===== src/rtl/sobel_ctrl_pkg.sv =====
// Shared types and defaults for the Sobel frame controller: FSM state
// encoding, default frame geometry and a counter-width helper.
package sobel_ctrl_pkg;

  localparam int DEF_IMG_W     = 640;
  localparam int DEF_IMG_H     = 480;
  localparam int DEF_FLUSH_LEN = 648;

  typedef enum logic [2:0] {
    ST_IDLE,
    ST_CLEAR,
    ST_ACTIVE,
    ST_FLUSH,
    ST_DONE
  } state_e;

  // Width needed to index 0..n-1, never below one bit.
  function automatic int cnt_w(input int n);
    return (n > 1) ? $clog2(n) : 1;
  endfunction

endpackage


===== src/rtl/pix_xy_counter.sv =====
// Raster position counter: x wraps at W-1 and advances y, y wraps at H-1.
// Used for both the camera-input and pipeline-output sides of the frame.
module pix_xy_counter
  import sobel_ctrl_pkg::*;
#(
  parameter int W = DEF_IMG_W,
  parameter int H = DEF_IMG_H
) (
  input  logic                clk,
  input  logic                rst,
  input  logic                clr,
  input  logic                en,
  output logic [cnt_w(W)-1:0] x,
  output logic [cnt_w(H)-1:0] y,
  output logic                last
);

  localparam int XW = cnt_w(W);
  localparam int YW = cnt_w(H);
  localparam logic [XW-1:0] X_MAX = XW'(W - 1);
  localparam logic [YW-1:0] Y_MAX = YW'(H - 1);

  logic [XW-1:0] x_q, x_d;
  logic [YW-1:0] y_q, y_d;

  // NOTE: every always_comb output gets a default first so no path can infer a latch.
  always_comb begin
    x_d = x_q;
    y_d = y_q;
    if (clr) begin
      x_d = '0;
      y_d = '0;
    end else if (en) begin
      if (x_q == X_MAX) begin
        x_d = '0;
        y_d = (y_q == Y_MAX) ? '0 : y_q + YW'(1);
      end else begin
        x_d = x_q + XW'(1);
      end
    end
  end

  // NOTE: sequential state uses non-blocking assignments so all flops update together.
  always_ff @(posedge clk or posedge rst) begin
    if (rst) begin
      x_q <= '0;
      y_q <= '0;
    end else begin
      x_q <= x_d;
      y_q <= y_d;
    end
  end

  assign x    = x_q;
  assign y    = y_q;
  assign last = (x_q == X_MAX) && (y_q == Y_MAX);

endmodule


===== src/rtl/sobel_frame_ctrl.sv =====
// Frame sequencer wrapping a Sobel pipeline: clears line buffers, gates pixels,
// flushes with zero pixels and counts outputs. Define SOBEL_BORDER_MASK_EN to flag border outputs.
module sobel_frame_ctrl
  import sobel_ctrl_pkg::*;
#(
  parameter int IMG_W     = DEF_IMG_W,
  parameter int IMG_H     = DEF_IMG_H,
  parameter int FLUSH_LEN = DEF_FLUSH_LEN
) (
  input  logic                    clk,
  input  logic                    rst,
  input  logic                    start,
  input  logic                    in_valid,
  input  logic                    pipe_oen,
  output logic                    pipe_en,
  output logic                    pipe_zero,
  output logic                    pipe_aclr,
  output logic [cnt_w(IMG_W)-1:0] in_x,
  output logic [cnt_w(IMG_H)-1:0] in_y,
  output logic                    out_valid,
  output logic                    out_sof,
  output logic                    out_eol,
  output logic                    out_mask,
  output logic                    frame_done,
  output logic                    busy,
  output logic                    overrun
);

  localparam int XW = cnt_w(IMG_W);
  localparam int YW = cnt_w(IMG_H);
  localparam int FW = cnt_w(FLUSH_LEN + 1);
  localparam logic [FW-1:0] FLUSH_MAX = FW'(FLUSH_LEN);
  localparam logic [XW-1:0] X_MAX     = XW'(IMG_W - 1);

  state_e        state_q, state_d;
  logic [FW-1:0] flush_cnt_q, flush_cnt_d;
  logic          out_full_q, out_full_d;
  logic          overrun_q, overrun_d;
  logic          pipe_en_q, pipe_en_d;
  logic          pipe_zero_q, pipe_zero_d;
  logic          pipe_aclr_q, pipe_aclr_d;
  logic          out_valid_q, out_valid_d;
  logic          out_sof_q, out_sof_d;
  logic          out_eol_q, out_eol_d;
  logic          frame_done_q, frame_done_d;
  logic          busy_q, busy_d;

  logic          start_acc, in_take, in_last, out_take, out_last, flush_issue;
  logic [XW-1:0] out_x;
  logic [YW-1:0] out_y;

  assign start_acc = (state_q == ST_IDLE) && start;
  assign in_take   = (state_q == ST_ACTIVE) && in_valid;
  // Outputs beyond the frame size, or while idle, are not counted.
  assign out_take  = pipe_oen && (state_q != ST_IDLE) && !out_full_q;

  pix_xy_counter #(.W(IMG_W), .H(IMG_H)) u_in_cnt (
    .clk  (clk),
    .rst  (rst),
    .clr  (start_acc),
    .en   (in_take),
    .x    (in_x),
    .y    (in_y),
    .last (in_last)
  );

  pix_xy_counter #(.W(IMG_W), .H(IMG_H)) u_out_cnt (
    .clk  (clk),
    .rst  (rst),
    .clr  (start_acc),
    .en   (out_take),
    .x    (out_x),
    .y    (out_y),
    .last (out_last)
  );

  always_comb begin
    state_d     = state_q;
    flush_cnt_d = flush_cnt_q;
    out_full_d  = out_full_q || (out_take && out_last);
    overrun_d   = overrun_q;
    flush_issue = 1'b0;
    unique case (state_q)
      ST_IDLE: begin
        if (start) begin
          state_d     = ST_CLEAR;
          flush_cnt_d = '0;
          out_full_d  = 1'b0;
          overrun_d   = 1'b0;
        end
      end
      ST_CLEAR: begin
        state_d = ST_ACTIVE;
        if (in_valid) overrun_d = 1'b1;
      end
      ST_ACTIVE: begin
        if (in_take && in_last) state_d = ST_FLUSH;
      end
      ST_FLUSH: begin
        if (in_valid) overrun_d = 1'b1;
        // Completion of the output side ends the frame even mid-flush.
        if (out_full_q) begin
          state_d = ST_DONE;
        end else if (flush_cnt_q < FLUSH_MAX) begin
          flush_issue = 1'b1;
          flush_cnt_d = flush_cnt_q + FW'(1);
        end
      end
      ST_DONE: state_d = ST_IDLE;
      default: state_d = ST_IDLE;
    endcase
  end

  // Registered outputs, aligned one cycle after the decision that produces them.
  always_comb begin
    pipe_en_d    = in_take || flush_issue;
    pipe_zero_d  = flush_issue;
    pipe_aclr_d  = (state_d == ST_CLEAR);
    busy_d       = (state_d != ST_IDLE);
    frame_done_d = (state_d == ST_DONE);
    out_valid_d  = out_take;
    out_sof_d    = out_take && (out_x == '0) && (out_y == '0);
    out_eol_d    = out_take && (out_x == X_MAX);
  end

  always_ff @(posedge clk or posedge rst) begin
    if (rst) begin
      state_q      <= ST_IDLE;
      flush_cnt_q  <= '0;
      out_full_q   <= 1'b0;
      overrun_q    <= 1'b0;
      pipe_en_q    <= 1'b0;
      pipe_zero_q  <= 1'b0;
      pipe_aclr_q  <= 1'b0;
      out_valid_q  <= 1'b0;
      out_sof_q    <= 1'b0;
      out_eol_q    <= 1'b0;
      frame_done_q <= 1'b0;
      busy_q       <= 1'b0;
    end else begin
      state_q      <= state_d;
      flush_cnt_q  <= flush_cnt_d;
      out_full_q   <= out_full_d;
      overrun_q    <= overrun_d;
      pipe_en_q    <= pipe_en_d;
      pipe_zero_q  <= pipe_zero_d;
      pipe_aclr_q  <= pipe_aclr_d;
      out_valid_q  <= out_valid_d;
      out_sof_q    <= out_sof_d;
      out_eol_q    <= out_eol_d;
      frame_done_q <= frame_done_d;
      busy_q       <= busy_d;
    end
  end

`ifdef SOBEL_BORDER_MASK_EN
  localparam logic [YW-1:0] Y_MAX = YW'(IMG_H - 1);
  logic out_mask_q, out_mask_d;

  always_comb begin
    out_mask_d = out_take && ((out_x == '0) || (out_x == X_MAX) ||
                              (out_y == '0) || (out_y == Y_MAX));
  end

  always_ff @(posedge clk or posedge rst) begin
    if (rst) out_mask_q <= 1'b0;
    else     out_mask_q <= out_mask_d;
  end

  assign out_mask = out_mask_q;
`else
  assign out_mask = 1'b0;
`endif

  assign pipe_en    = pipe_en_q;
  assign pipe_zero  = pipe_zero_q;
  assign pipe_aclr  = pipe_aclr_q;
  assign out_valid  = out_valid_q;
  assign out_sof    = out_sof_q;
  assign out_eol    = out_eol_q;
  assign frame_done = frame_done_q;
  assign busy       = busy_q;
  assign overrun    = overrun_q;

endmodule


===== config.mk =====
export PLATFORM = ihp-sg13g2
export DESIGN_NAME = sobel_frame_ctrl
export DESIGN_NICKNAME = d
export VERILOG_FILES = /design/src/rtl/sobel_ctrl_pkg.sv /design/src/rtl/pix_xy_counter.sv /design/src/rtl/sobel_frame_ctrl.sv
export SDC_FILE = /design/constraint.sdc
export NUM_CORES = 1
export LEC_CHECK = 0
export BUFFER_PORTS_ARGS = -buffer_cell sg13g2_buf_4
export CAP_MARGIN = 20
export CELL_PAD_IN_SITES_DETAIL_PLACEMENT = 0
export CELL_PAD_IN_SITES_GLOBAL_PLACEMENT = 1
export CORE_MARGIN = 30
export CORE_UTILIZATION = 47
export DETAILED_ROUTE_END_ITERATION = 10
export GPL_ROUTABILITY_DRIVEN = 0
export MAX_ROUTING_LAYER = Metal4
export PLACE_DENSITY = 0.82
export SYNTH_ARGS = -nofsm -noshare
export SYNTH_HDL_FRONTEND = slang
export SYNTH_SLANG_ARGS = --single-unit

===== constraint.sdc =====
create_clock -name clk -period 2.1 [get_ports clk]
set_input_delay 0.42 -clock clk [delete_from_list [all_inputs] [get_ports clk]]
set_output_delay 0.42 -clock clk [all_outputs]
set_load 0.005 [all_outputs]

Word level (Yosys, flattened, before mapping)
Cells that the tools add are included.
{ "word_totals": {"latch_bits": 0, "memories": 0, "mem_bits_ro": 0, "ff_bits": 61, "output_inout_bits": 29, "ramBits": 0, "wordCells": 95, "inputBits": 5} }
{ "classes": {"shift": 0, "n_lt_le_gt_ge": 1, "bitwise_logic": 0, "n_addsub": 5, "n_eq_ne": 13, "div": 0, "multipliers": 0, "reduce_logical": 30, "mux": 30} }
{ "op_table": {"columns": ["cell", "n"], "rows": [
  ["$mux W10", 9],
  ["$mux W9", 8],
  ["$add A10 B1 Y10 const B", 3],
  ["$eq A10 B10 Y1 const B", 2],
  ["$pmux W10 S2", 1],
  ["$add A9 B1 Y9 const B", 2],
  ["$eq A9 B9 Y1 const B", 2],
  ["$pmux W3 S4", 1],
  ["$reduce_bool A2 Y1", 6],
  ["$logic_and A1 B1 Y1", 11],
  ["$logic_not A10 Y1", 1],
  ["$lt A10 B10 Y1 const B", 1],
  ["$logic_not A9 Y1", 1],
  ["$mux W3", 3],
  ["$mux W1", 7],
  ["$eq A3 B1 Y1 const B", 2],
  ["$eq A3 B2 Y1 const B", 2],
  ["$ne A2 B2 Y1 const B", 3],
  ["$reduce_bool A3 Y1", 2],
  ["$reduce_and A2 Y1", 2],
  ["$reduce_and A4 Y1", 1],
  ["$eq A3 B3 Y1 const B", 1],
  ["$logic_not A3 Y1", 1],
  ["$reduce_and A3 Y1", 1],
  ["5 further kinds", 6]
]} }

Depth between registers and ports, before layout
Gate-level depths: netlist of run 1.
{ "logic_depth": {"depth_word": 7, "depth_mapped": 6, "mapped_depth_nobuf": 5} }

Modules after synthesis
A second synthesis of run 1 with hierarchy kept.
{ "hier_totals": {"hier_cells": 343, "area_unflattened_um2": 5709.9} }
{ "by_module_without_submodules": {"columns": ["mod", "seq_area_each_um2", "area_each_um2", "n_inst", "cells_per_inst"], "rows": [
  ["pix_xy_counter", 930.8, 1867.0, 2, 114],
  ["sobel_frame_ctrl", 1077.8, 1975.8, 1, 115]
]} }

Worst setup path before layout of run 1
OpenSTA, ideal clock, no wires.
{ "synth_timing": {"path_kind": "in2reg", "start": "input pipe_oen", "end": "register u_out_cnt.y_q[8] (netlist: u_out_cnt.y[8])", "path_slack_ps": 819, "arrival_ps": 1159, "setup_time_ps": 122, "required_time_ps": 1978, "n_path_buf": 1, "stages": 5, "cell_sequence": "nor2b_1 > nand4_1 > buf_2 > nor4_1 > mux2_1"} }
{ "synth_between": {"elab_chain_len": 4} }
{ "synth_rtl": {"columns": ["element", "line_no", "rtl"], "rows": [
  ["start, declared", "sobel_frame_ctrl.sv:14", "input logic pipe_oen,"],
  ["$logic_and A1 B1 Y1 (2 in a row)", "sobel_frame_ctrl.sv:55", "assign out_take = pipe_oen && (state_q != ST_IDLE) && !out_full_q;"],
  ["$reduce_bool A2 Y1 (no source line)", null, null],
  ["$reduce_and A2 Y1 (no source line)", null, null],
  ["end signal, assigned", "pix_xy_counter.sv:50", "y_q <= y_d;"],
  ["end, declared", "pix_xy_counter.sv:24", "logic [YW-1:0] y_q, y_d;"]
]} }
Every way passes these cells.
A chain may end at the register's enable or synchronous reset.

==> results of run 1 <==
layout by cell type (no fill, tap or decap), types with 9 or more instances in the layout:
master / n
nor2_1: 36
or3_1: 9
dfrbpq_1: 60
a21oi_1: 19
o21ai_1: 20
nand4_1: 22
and2_1: 17
mux2_1: 19
and4_1: 10
buf_1: 23
inv_1: 24
buf_4: 33
nand2_1: 20
nand3_1: 22
buf_8: 16
nor4_1: 14
cell usage after synthesis, types with 2 or more instances:
master	n
nor3_2	2
mux2_1	19
nor3_1	6
and2_1	17
dfrbpq_1	60
and4_1	10
or3_1	9
nand2b_1	5
nor2b_2	3
buf_2	10
nor4_1	14
xnor2_1	5
inv_1	20
nand2_1	20
and3_1	6
o21ai_1	20
nor2_1	36
buf_1	3
nand4_1	22
or4_1	2
nand3_1	22
nor2b_1	4
nand3b_1	4
xor2_1	6
a21oi_1	19
power by group through the flow:
stage | combinational (mW) | sequential (mW) | clock (mW)
2_1_floorplan | 0.313 | 1.94 | 0
6_report | 0.474 | 1.96 | 0.916
3_5_place_dp | 0.477 | 1.97 | 0
5_1_grt | 0.528 | 1.98 | 0.976
3_3_place_gp | 0.466 | 1.97 | 0
4_1_cts | 0.480 | 1.96 | 0.930
worst max-delay path: stages, from the launching register on:
cell,delay [ns]
dfrbpq_1,0.25
nor3_2,0.28
nand2_1,0.14
inv_2,0.11
buf_1,0.17
buf_1,0.21
nor2_1,0.07
mux2_1,0.11
layer usage:
layer	vias to the layer above	GRT usage [%]	part of all wire (%)
Metal1	1431	-	-
Metal2	1241	13.29	55
Metal3	39	8.213	43
Metal4	0	0	1.5
Metal5	-	-	0
flip-flops by register name, summed over array words and instances, names as in the netlist:
register and count:
u_out_cnt.x 10, out_sof 1, out_eol 1, u_in_cnt.y 9, state_q 2, overrun 1, pipe_zero 1, out_valid 1
u_in_cnt.x 10, pipe_aclr 1, out_full_q 1, flush_cnt_q 10, busy 1, frame_done 1, u_out_cnt.y 9, pipe_en 1
area by class of cell:
class	count	share of cell area [%]
Sequential cell	60	43.04
Multi-Input combinational cell	257	39.72
Timing Repair Buffer	56	9.378
Clock buffer	17	5.739
Inverter	21	1.700
Clock inverter	4	0.3188
Tie cell	1	0.1063
through the flow:
stage          util [%]  area, sq um  power (mW)  hold slack, ns  setup WS [ns]
2_1_floorplan         -         5902       2.253          0.2811         0.4195
3_3_place_gp      52.56         6416       2.437          0.2996         0.5309
3_5_place_dp      52.56         6416       2.451          0.3052         0.5037
4_1_cts           55.95         6829       3.370          0.2625         0.6339
5_1_grt           55.95         6829       3.487          0.2624         0.4646
6_report          55.95         6829       3.352          0.2734         0.6418
cells by family after synthesis:
| kind of cell | count (synthesis) | synth area share [%] |
|---|---|---|
| other | 1 | 0.1230 |
| DFF | 60 | 49.80 |
| and+or+nand+nor | 185 | 30.77 |
| xor gates and xnor gates | 11 | 2.705 |
| AOI/OAI and AO/OA | 42 | 6.639 |
| muxes | 19 | 5.841 |
| buffers and inverters | 35 | 4.119 |
worst min-delay path by stage:
| stage | startpoint | end | cells after the start |
|---|---|---|---|
| 5_1_grt | in_valid | overrun$_DFFE_PP0P_ | 3 |
| 3_5_place_dp | flush_cnt_q[9]$_DFFE_PP0P_ | flush_cnt_q[9]$_DFFE_PP0P_ | 2 |
| 6_report | in_valid | overrun$_DFFE_PP0P_ | 3 |
| 2_1_floorplan | flush_cnt_q[9]$_DFFE_PP0P_ | flush_cnt_q[9]$_DFFE_PP0P_ | 2 |
| 4_1_cts | in_valid | overrun$_DFFE_PP0P_ | 3 |
| 3_3_place_gp | flush_cnt_q[9]$_DFFE_PP0P_ | flush_cnt_q[9]$_DFFE_PP0P_ | 2 |
==> metrics.txt, run 1 <==
outcome=complete, but fails checks; failing checks=fanout limit; vias in the first global route=2,816; Worst Setup Start Kind=register; die width=172.1 um; Lkg Pwr=376.0 nW; global-route wire length before repair=17,450 um; Clock Sinks=60; Mean Syn Cell Area=16.72 sq um; setup slack, reg-to-reg=0.64 ns; Hold Crit Class=in2reg; nets@finish=419; chip height=172.1 um; Metal3 WL=4713 um; r2r worst-path depth=7; Rows=29; Pre-antenna DRT Iters=4; worst setup path end=u_out_cnt.y[4]$_DFFE_PP0P_; CP endpoint kind=register; CTS tree=done; critical path type=reg2reg; Worst Path Required=2.32 ns; final setup violation count=0; post-CTS sizing=0; First DRT Iteration DRCs=76; PwrDens=490.8 nW/um^2; max cap viols=0; share of layout cells above drive strength 1=13.94%; DP Wirelength=8066 um; crit-path max FO=8; Reg2Reg Launch Point=frame_done$_DFF_PP0_; Max Buffers Root-to-Sink=2; total track usage=7.258%; post-synth net total=358; tap cells=0; wl on Metal2=6048 um; fmax=685.8 MHz; Reg power frac=58.5%; worst reg2reg path endpoint=u_out_cnt.y[4]$_DFFE_PP0P_; VDD IR max=0.005165 V; top cell type's share of synthesized area=49.80%; Sequential Area=2939 sq um; Filler Cells Inserted=654; P_sw=0.7146 mW; Initial Utilization=48.35%; Final TNS setup=0 ns; Antenna Nets Post-Route=0; max-fanout violation count=1; WP data arrival=1.67 ns; Slew Limit Fails=0; area of the mapped netlist=5902 sq um; Avg Vias per Cell=6.517; final cell count without fillers=416; commonest register cell after synthesis=dfrbpq_1; Metal4 wire len=165 um; Clk Latency, worst-skew pair=0.34 ns; Routed WL per cell=26.27 um; Final period util=69.44%; Final Skew=0.003400 ns; RSZ-0062 raised after global routing=false; H-tree level count=4; Synth Instances=353; worst slew pin tran=0.3776 ns; clock share of power=27.3%; Synth area leader=dfrbpq_1; Comb power frac=14.1%; Multi-input gate area=2713 sq um; I/O Buffers=32; critical path startpoint=frame_done$_DFF_PP0_; initial antenna violation count=0; yosys warns=1; Area Overhead vs Synth=15.71%; routed wire length=10,930 um; sw frac=21.32%; largest cells by area after synthesis=dfrbpq_1 (50%), mux2_1 (5.8%), nor2_1 (4.4%), nand4_1 (4.1%), nand3_1 (3.4%); clock-pin slew on the worst setup and hold paths=0.03 ns; number of CTS-inserted buffers=17; core area=12,210 sq um; I/O Pins=34; sequential fraction of the synthesis area=49.80%; Fin. Hold Viols=0; register bit total from synthesis=60; number of diodes=0; total congestion overflow=0; min cycle time layout=1.458 ns; Post-CTS Setup Inserts=0; Die ar.=29,600 sq um; slew margin rel.=84.94%; CTS Root Buffer Type=buf_4; via count=2,711; synth unique cells=34; CTS Hold Bufs=0; DP Cell Count=395; DRC=0; largest net degree at the start of global routing=17; Internal Power=2.637 mW
Note: power is estimated with default switching activity, not from simulation.
==> inputs of run 2 (changes only) <==
--- a/config.mk
+++ b/config.mk
@@ -5,12 +5,13 @@
 export SDC_FILE = /design/constraint.sdc
 export NUM_CORES = 1
 export LEC_CHECK = 0
+export ABC_AREA = 1
 export BUFFER_PORTS_ARGS = -buffer_cell sg13g2_buf_4
 export CAP_MARGIN = 20
 export CELL_PAD_IN_SITES_DETAIL_PLACEMENT = 0
 export CELL_PAD_IN_SITES_GLOBAL_PLACEMENT = 1
 export CORE_MARGIN = 30
-export CORE_UTILIZATION = 47
+export CORE_UTILIZATION = 46
 export DETAILED_ROUTE_END_ITERATION = 10
 export GPL_ROUTABILITY_DRIVEN = 0
 export MAX_ROUTING_LAYER = Metal4
==> constraint.sdc (replaced) <==
create_clock -name clk -period 1.42 [get_ports clk]
set_input_delay 0.284 -clock clk [delete_from_list [all_inputs] [get_ports clk]]
set_output_delay 0.284 -clock clk [all_outputs]
set_load 0.005 [all_outputs]
==> run 2 against run 1 <==
Net effect:
- the run still ends with fanout limit unresolved
- via count shrank 11%
- utilization fell by 0.067 points
- worst hold slack worse by 0.14 ns
- sequential power grew 24%
- largest cell class unchanged
==> metrics.txt, run 2 <==
outcome=complete, but fails checks; failing checks=fanout limit; Fin. Hold Viols=0; Initial Utilization=47.42%; Antenna Nets Post-Route=0; Metal3 WL=3781 um; final setup violation count=0; Pre-antenna DRT Iters=4; CTS tree=done; number of CTS-inserted buffers=17; Worst Setup Start Kind=register; Slew Limit Fails=0; top cell type's share of synthesized area=53.98%; synth cell count leaders=dfrbpq_1 (60), nand2_1 (54), inv_1 (50); slew margin rel.=90.76%; First DRT Iteration DRCs=124; Filler Cells Inserted=638; Area Overhead vs Synth=17.83%; min cycle time layout=1.207 ns; initial antenna violation count=0; Synth area leader=dfrbpq_1; global-route wire length before repair=14,930 um; Lkg Pwr=351.6 nW; Final Skew=0.003538 ns; PwrDens=633.4 nW/um^2; via count=2,424; worst slew pin tran=0.2318 ns; max cap viols=0; RSZ-0062 raised after global routing=false; CP endpoint kind=register; chip height=168.8 um; Hold WS=0.1339 ns; sequential fraction of the synthesis area=53.98%; CTS Root Buffer Type=buf_4; synth unique cells=28; share of layout cells above drive strength 1=19.25%; CTS Hold Bufs=0; I/O Pins=34; count leader, synth=dfrbpq_1; Rows=28; Final TNS setup=0 ns; Hold Crit Class=in2reg; max-fanout violation count=1; vias in the first global route=2,443; commonest non-fill, non-tap cell in the layout=dfrbpq_1; tap cells=0; Die ar.=28,490 sq um; die width=168.8 um; DP Wirelength=7393 um; largest cells by area after synthesis=dfrbpq_1 (54%), nand2_1 (7.2%), nor2_1 (5.9%), inv_1 (5.0%), a21oi_1 (4.3%); Routed WL per cell=21.98 um; post-synth net total=364; Synth Instances=359; H-tree level count=4; Clk Latency, worst-skew pair=0.33 ns; most frequent cells in the layout=dfrbpq_1 (60), nand2_1 (54), inv_1 (53); I/O Buffers=32; number of diodes=0; nets@finish=429; yosys warns=1; Mean Syn Cell Area=15.17 sq um; Worst Path Required=1.63 ns; wl on Metal2=5424 um; area of the mapped netlist=5445 sq um; commonest register cell after synthesis=dfrbpq_1; DRC=0; critical path type=reg2reg; Avg Vias per Cell=5.690; Metal4 wire len=157 um; Max Buffers Root-to-Sink=2; routed wire length=9362 um; Clock Sinks=60; register bit total from synthesis=60; clock-pin slew on the worst setup and hold paths=0.03 ns; Final period util=85.03%; fmax=828.2 MHz; crit-path max FO=8; VDD IR max=0.006105 V; largest net degree at the start of global routing=17; total track usage=6.443%; total congestion overflow=0; WP data arrival=1.42 ns; core area=11,480 sq um
-- run 2: cell types whose count changed in the layout (fill, tap and decap cells not counted), sizes merged, moves of 7 or more --
cell,delta
a21oi,+7
and2,-14
and4,-10
inv,+34
mux2,-19
nand2,+45
nand4,-20
nor2,+12
nor3,+18
nor4,-12
or3,-9
-- run 2: worst paths after layout --
| path | startpoint | end | slack [ns] | cells past startpoint |
|---|---|---|---|---|
| max | state_q[1]$_DFF_PP0_ | u_in_cnt.y[3]$_DFFE_PP0P_ | 0.21 | 10 |
| min | in_valid | overrun$_DFFE_PP0P_ | 0.13 | 3 |
| max reg2reg | state_q[1]$_DFF_PP0_ | u_in_cnt.y[3]$_DFFE_PP0P_ | 0.21 | 10 |
| min reg2reg | overrun$_DFFE_PP0P_ | overrun$_DFFE_PP0P_ | 0.29 | 2 |
| max in group asynchronous | rst | flush_cnt_q[3]$_DFFE_PP0P_ | 0.81 | 4 |
| min in group asynchronous | rst | u_out_cnt.y[0]$_DFFE_PP0P_ | 0.24 | 2 |
-- run 2: power by group --
group / internal (mW) / switching, mW / total [mW]
clock: 0.855 / 0.468 / 1.32
combinational: 0.179 / 0.133 / 0.313
sequential: 2.36 / 0.0641 / 2.43
total: 3.40 / 0.665 / 4.06
-- run 2: what timing repair did --
| item | CTS | global route |
|---|---|---|
| setup endpoints to repair | 0 | 1 |
| endpoints found under the hold margin | 0 | 0 |
| gates resized for setup | 0 | 1 |
| setup buffers | 0 | 0 |
-- run 2: routing by layer --
metal,up-vias,global-route usage (%),part of all wire [%]
Metal3,38,6.860,40
Metal2,1051,12.35,58
Metal5,-,-,0
Metal4,0,0,1.7
Metal1,1335,-,-
-- run 2: area by class of cell --
cell class              instances  area (sq um)  share of cell area (%)
clock buffers                  17         391.9                   6.109
clock inverters                 4         21.77                  0.3394
inverters                      55         313.9                   4.893
multi-input cells             237          2096                   32.66
flip-flops and latches         60          2939                   45.81
tie cells                       1         7.258                  0.1131
repair buffers                 52         645.9                   10.07
-- run 2: cells by family (layout without fill, tap and decap cells) --
group	after synthesis	count (layout)	synth area share [%]
and+or+nand+nor	185	185	28.99
buffers and inverters	61	128	7.398
DFF	60	60	53.98
AOI/OAI and AO/OA	47	47	8.161
xor gates and xnor gates	5	5	1.333
other	1	1	0.1333
-- run 2: worst max-delay path: stages (launching register included) --
cell and delay (ns):
dfrbpq_1 0.22, inv_4 0.04, nor3_2 0.11, nand2_2 0.12
nor2_2 0.13, nand2_2 0.09, nand2_2 0.07, buf_2 0.13
nand2_1 0.09, nand2_1 0.05, nor2_1 0.04
-- run 2: per-stage QoR --
stage	utilization [%]	power, mW	instance area (sq um)	worst slack, ns	cells
after global placement	52.26	2.771	6000	0.1764	405
after detailed placement	52.26	2.772	6000	0.1755	405
final	55.88	4.064	6416	0.2126	426
after CTS	55.86	4.107	6414	0.1639	426
after global routing	55.88	4.199	6416	0.07201	426
after floorplan	-	2.568	5447	0.4101	359
==> inputs of run 3 (changes only) <==
--- a/config.mk
+++ b/config.mk
@@ -11,11 +11,12 @@
 export CELL_PAD_IN_SITES_DETAIL_PLACEMENT = 0
 export CELL_PAD_IN_SITES_GLOBAL_PLACEMENT = 1
 export CORE_MARGIN = 30
-export CORE_UTILIZATION = 46
+export CORE_UTILIZATION = 49
 export DETAILED_ROUTE_END_ITERATION = 10
 export GPL_ROUTABILITY_DRIVEN = 0
 export MAX_ROUTING_LAYER = Metal4
-export PLACE_DENSITY = 0.82
+export PLACE_DENSITY = 0.87
+export SETUP_SLACK_MARGIN = 0.4
 export SYNTH_ARGS = -nofsm -noshare
 export SYNTH_HDL_FRONTEND = slang
 export SYNTH_SLANG_ARGS = --single-unit
==> constraint.sdc (replaced) <==
create_clock -name clk -period 1.45 [get_ports clk]
set_input_delay 0.29 -clock clk [delete_from_list [all_inputs] [get_ports clk]]
set_output_delay 0.29 -clock clk [all_outputs]
set_load 0.005 [all_outputs]
==> run 3 against run 2 <==
Net effect:
- the flow still finishes with violations (fanout limit)
- sequential power decreased by 2%
- clock skew increased by 0.0021 ns
- first-iteration DRC count increased by 12%
- non-clock buffer count increased by 69
- total power about the same
- sequential cell count unchanged
- clock power about the same
==> metrics.txt, run 3 (synthesis gave the netlist of run 2 again) <==
outcome=complete, but fails checks; failing checks=fanout limit; Max stage delay on crit path=0.21 ns; final cell count without fillers=495; final core occ=68.12%; vias in the first global route=2,604; Lkg Pwr=271.2 nW; worst slew pin tran=0.2154 ns; Worst Path Buf+Inv=2; DP Wirelength=7326 um; PnR worst setup slack=0.3334 ns; die width=165.4 um; CTS Root Buffer Type=buf_4; min cycle time layout=1.117 ns; number of CTS-inserted buffers=17; commonest non-fill, non-tap cell in the layout=buf_1; crit-path max FO=7; Max Buffers Root-to-Sink=2; Antenna Nets Post-Route=0; Slew Limit Fails=0; Final TNS setup=0 ns; VDD IR max=0.008208 V; share of layout cells above drive strength 1=34.34%; CP endpoint kind=register; nets@finish=498; I/O Pins=34; DP Cell Count=406; H-tree level count=4; Final Instance Area=7308 sq um; total congestion overflow=0; tap cells=0; Clk Latency, worst-skew pair=0.33 ns; Initial Utilization=50.75%; final setup violation count=0; global-route wire length before repair=15,700 um; RSZ-0062 raised after global routing=true; Area Overhead vs Synth=34.22%; CTS Hold Bufs=0; Die ar.=27,360 sq um; initial antenna violation count=0; critical path type=reg2reg; routed wire length=10,940 um; max cap viols=0; Routed WL per cell=22.09 um; Hold Crit Class=in2reg; Tot Pwr=4.066 mW; core area=10,730 sq um; PwrDens=556.3 nW/um^2; number of diodes=0; Avg Vias per Cell=5.598; CTS tree=done; Final period util=77.01%; I/O Buffers=32; First DRT Iteration DRCs=139; Worst Setup Start Kind=register; slew margin rel.=91.41%; clock-pin slew on the worst setup and hold paths=0.03 ns; placed inst area=5991 sq um; chip height=165.4 um; cell repeated most along the worst path=nand2_2; pre-CTS setup slack=0.1496 ns; CP cell instances=inv_4 -> nor3_2 -> nand2_2 -> nor2_2 -> nand2_2 -> nand2_2 -> buf_8 -> nand3_1 -> a21oi_1; largest net degree at the start of global routing=17; fmax=895.6 MHz; slowest CP cell=dfrbpq_2; Fin. Hold Viols=0; via count=2,771; most frequent cells in the layout=buf_1 (69), inv_1 (45), dfrbpq_1 (43); Hold WS=0.1326 ns; Rows=27; WP data arrival=1.32 ns; Clock Sinks=60; max-fanout violation count=1; total track usage=7.168%; Worst Path Required=1.66 ns; Filler Cells Inserted=497; delay-heaviest family, CP=simple AND/OR/NAND/NOR gates; Final Skew=0.005637 ns; Pre-antenna DRT Iters=4; DRC=0
-- run 3: final cells by class --
class | instances | area, sq um | share of cell area (%)
flip-flops and latches | 60 | 2970 | 40.64
multi-input cells | 237 | 2310 | 31.60
repair buffers | 121 | 1268 | 17.35
clock buffers | 17 | 391.9 | 5.362
inverters | 55 | 339.3 | 4.643
clock inverters | 4 | 21.77 | 0.2979
tie cells | 1 | 7.258 | 0.09930
-- run 3: timing repair --
action | CTS | global route
resized for setup | 36 | 64
pin swaps | 11 | 37
gates cloned | 0 | 0
endpoints found under the setup margin | 44 | 47
setup buffers | 30 | 38
-- run 3: per-layer routing --
metal	GRT usage (%)	vias up	wire, um
Metal1	-	1479	-
Metal2	13.63	1218	6274
Metal3	7.482	74	4258
Metal4	0.3029	0	402
Metal5	-	-	0
-- run 3: power by group --
part,internal [mW],switching [mW]
combinational,0.212,0.161
sequential,2.33,0.0566
clock,0.838,0.470
-- run 3: final timing paths --
check / start / end / slack, ns / cells past startpoint
max: state_q[1]$_DFF_PP0_ / u_in_cnt.y[5]$_DFFE_PP0P_ / 0.33 / 9
max in group asynchronous: rst / overrun$_DFFE_PP0P_ / 0.85 / 4
min reg2reg: overrun$_DFFE_PP0P_ / overrun$_DFFE_PP0P_ / 0.30 / 2
min in group asynchronous: rst / u_out_cnt.y[5]$_DFFE_PP0P_ / 0.23 / 2
max reg2reg: state_q[1]$_DFF_PP0_ / u_in_cnt.y[5]$_DFFE_PP0P_ / 0.33 / 9
min: start / u_in_cnt.x[8]$_DFFE_PP0P_ / 0.13 / 2
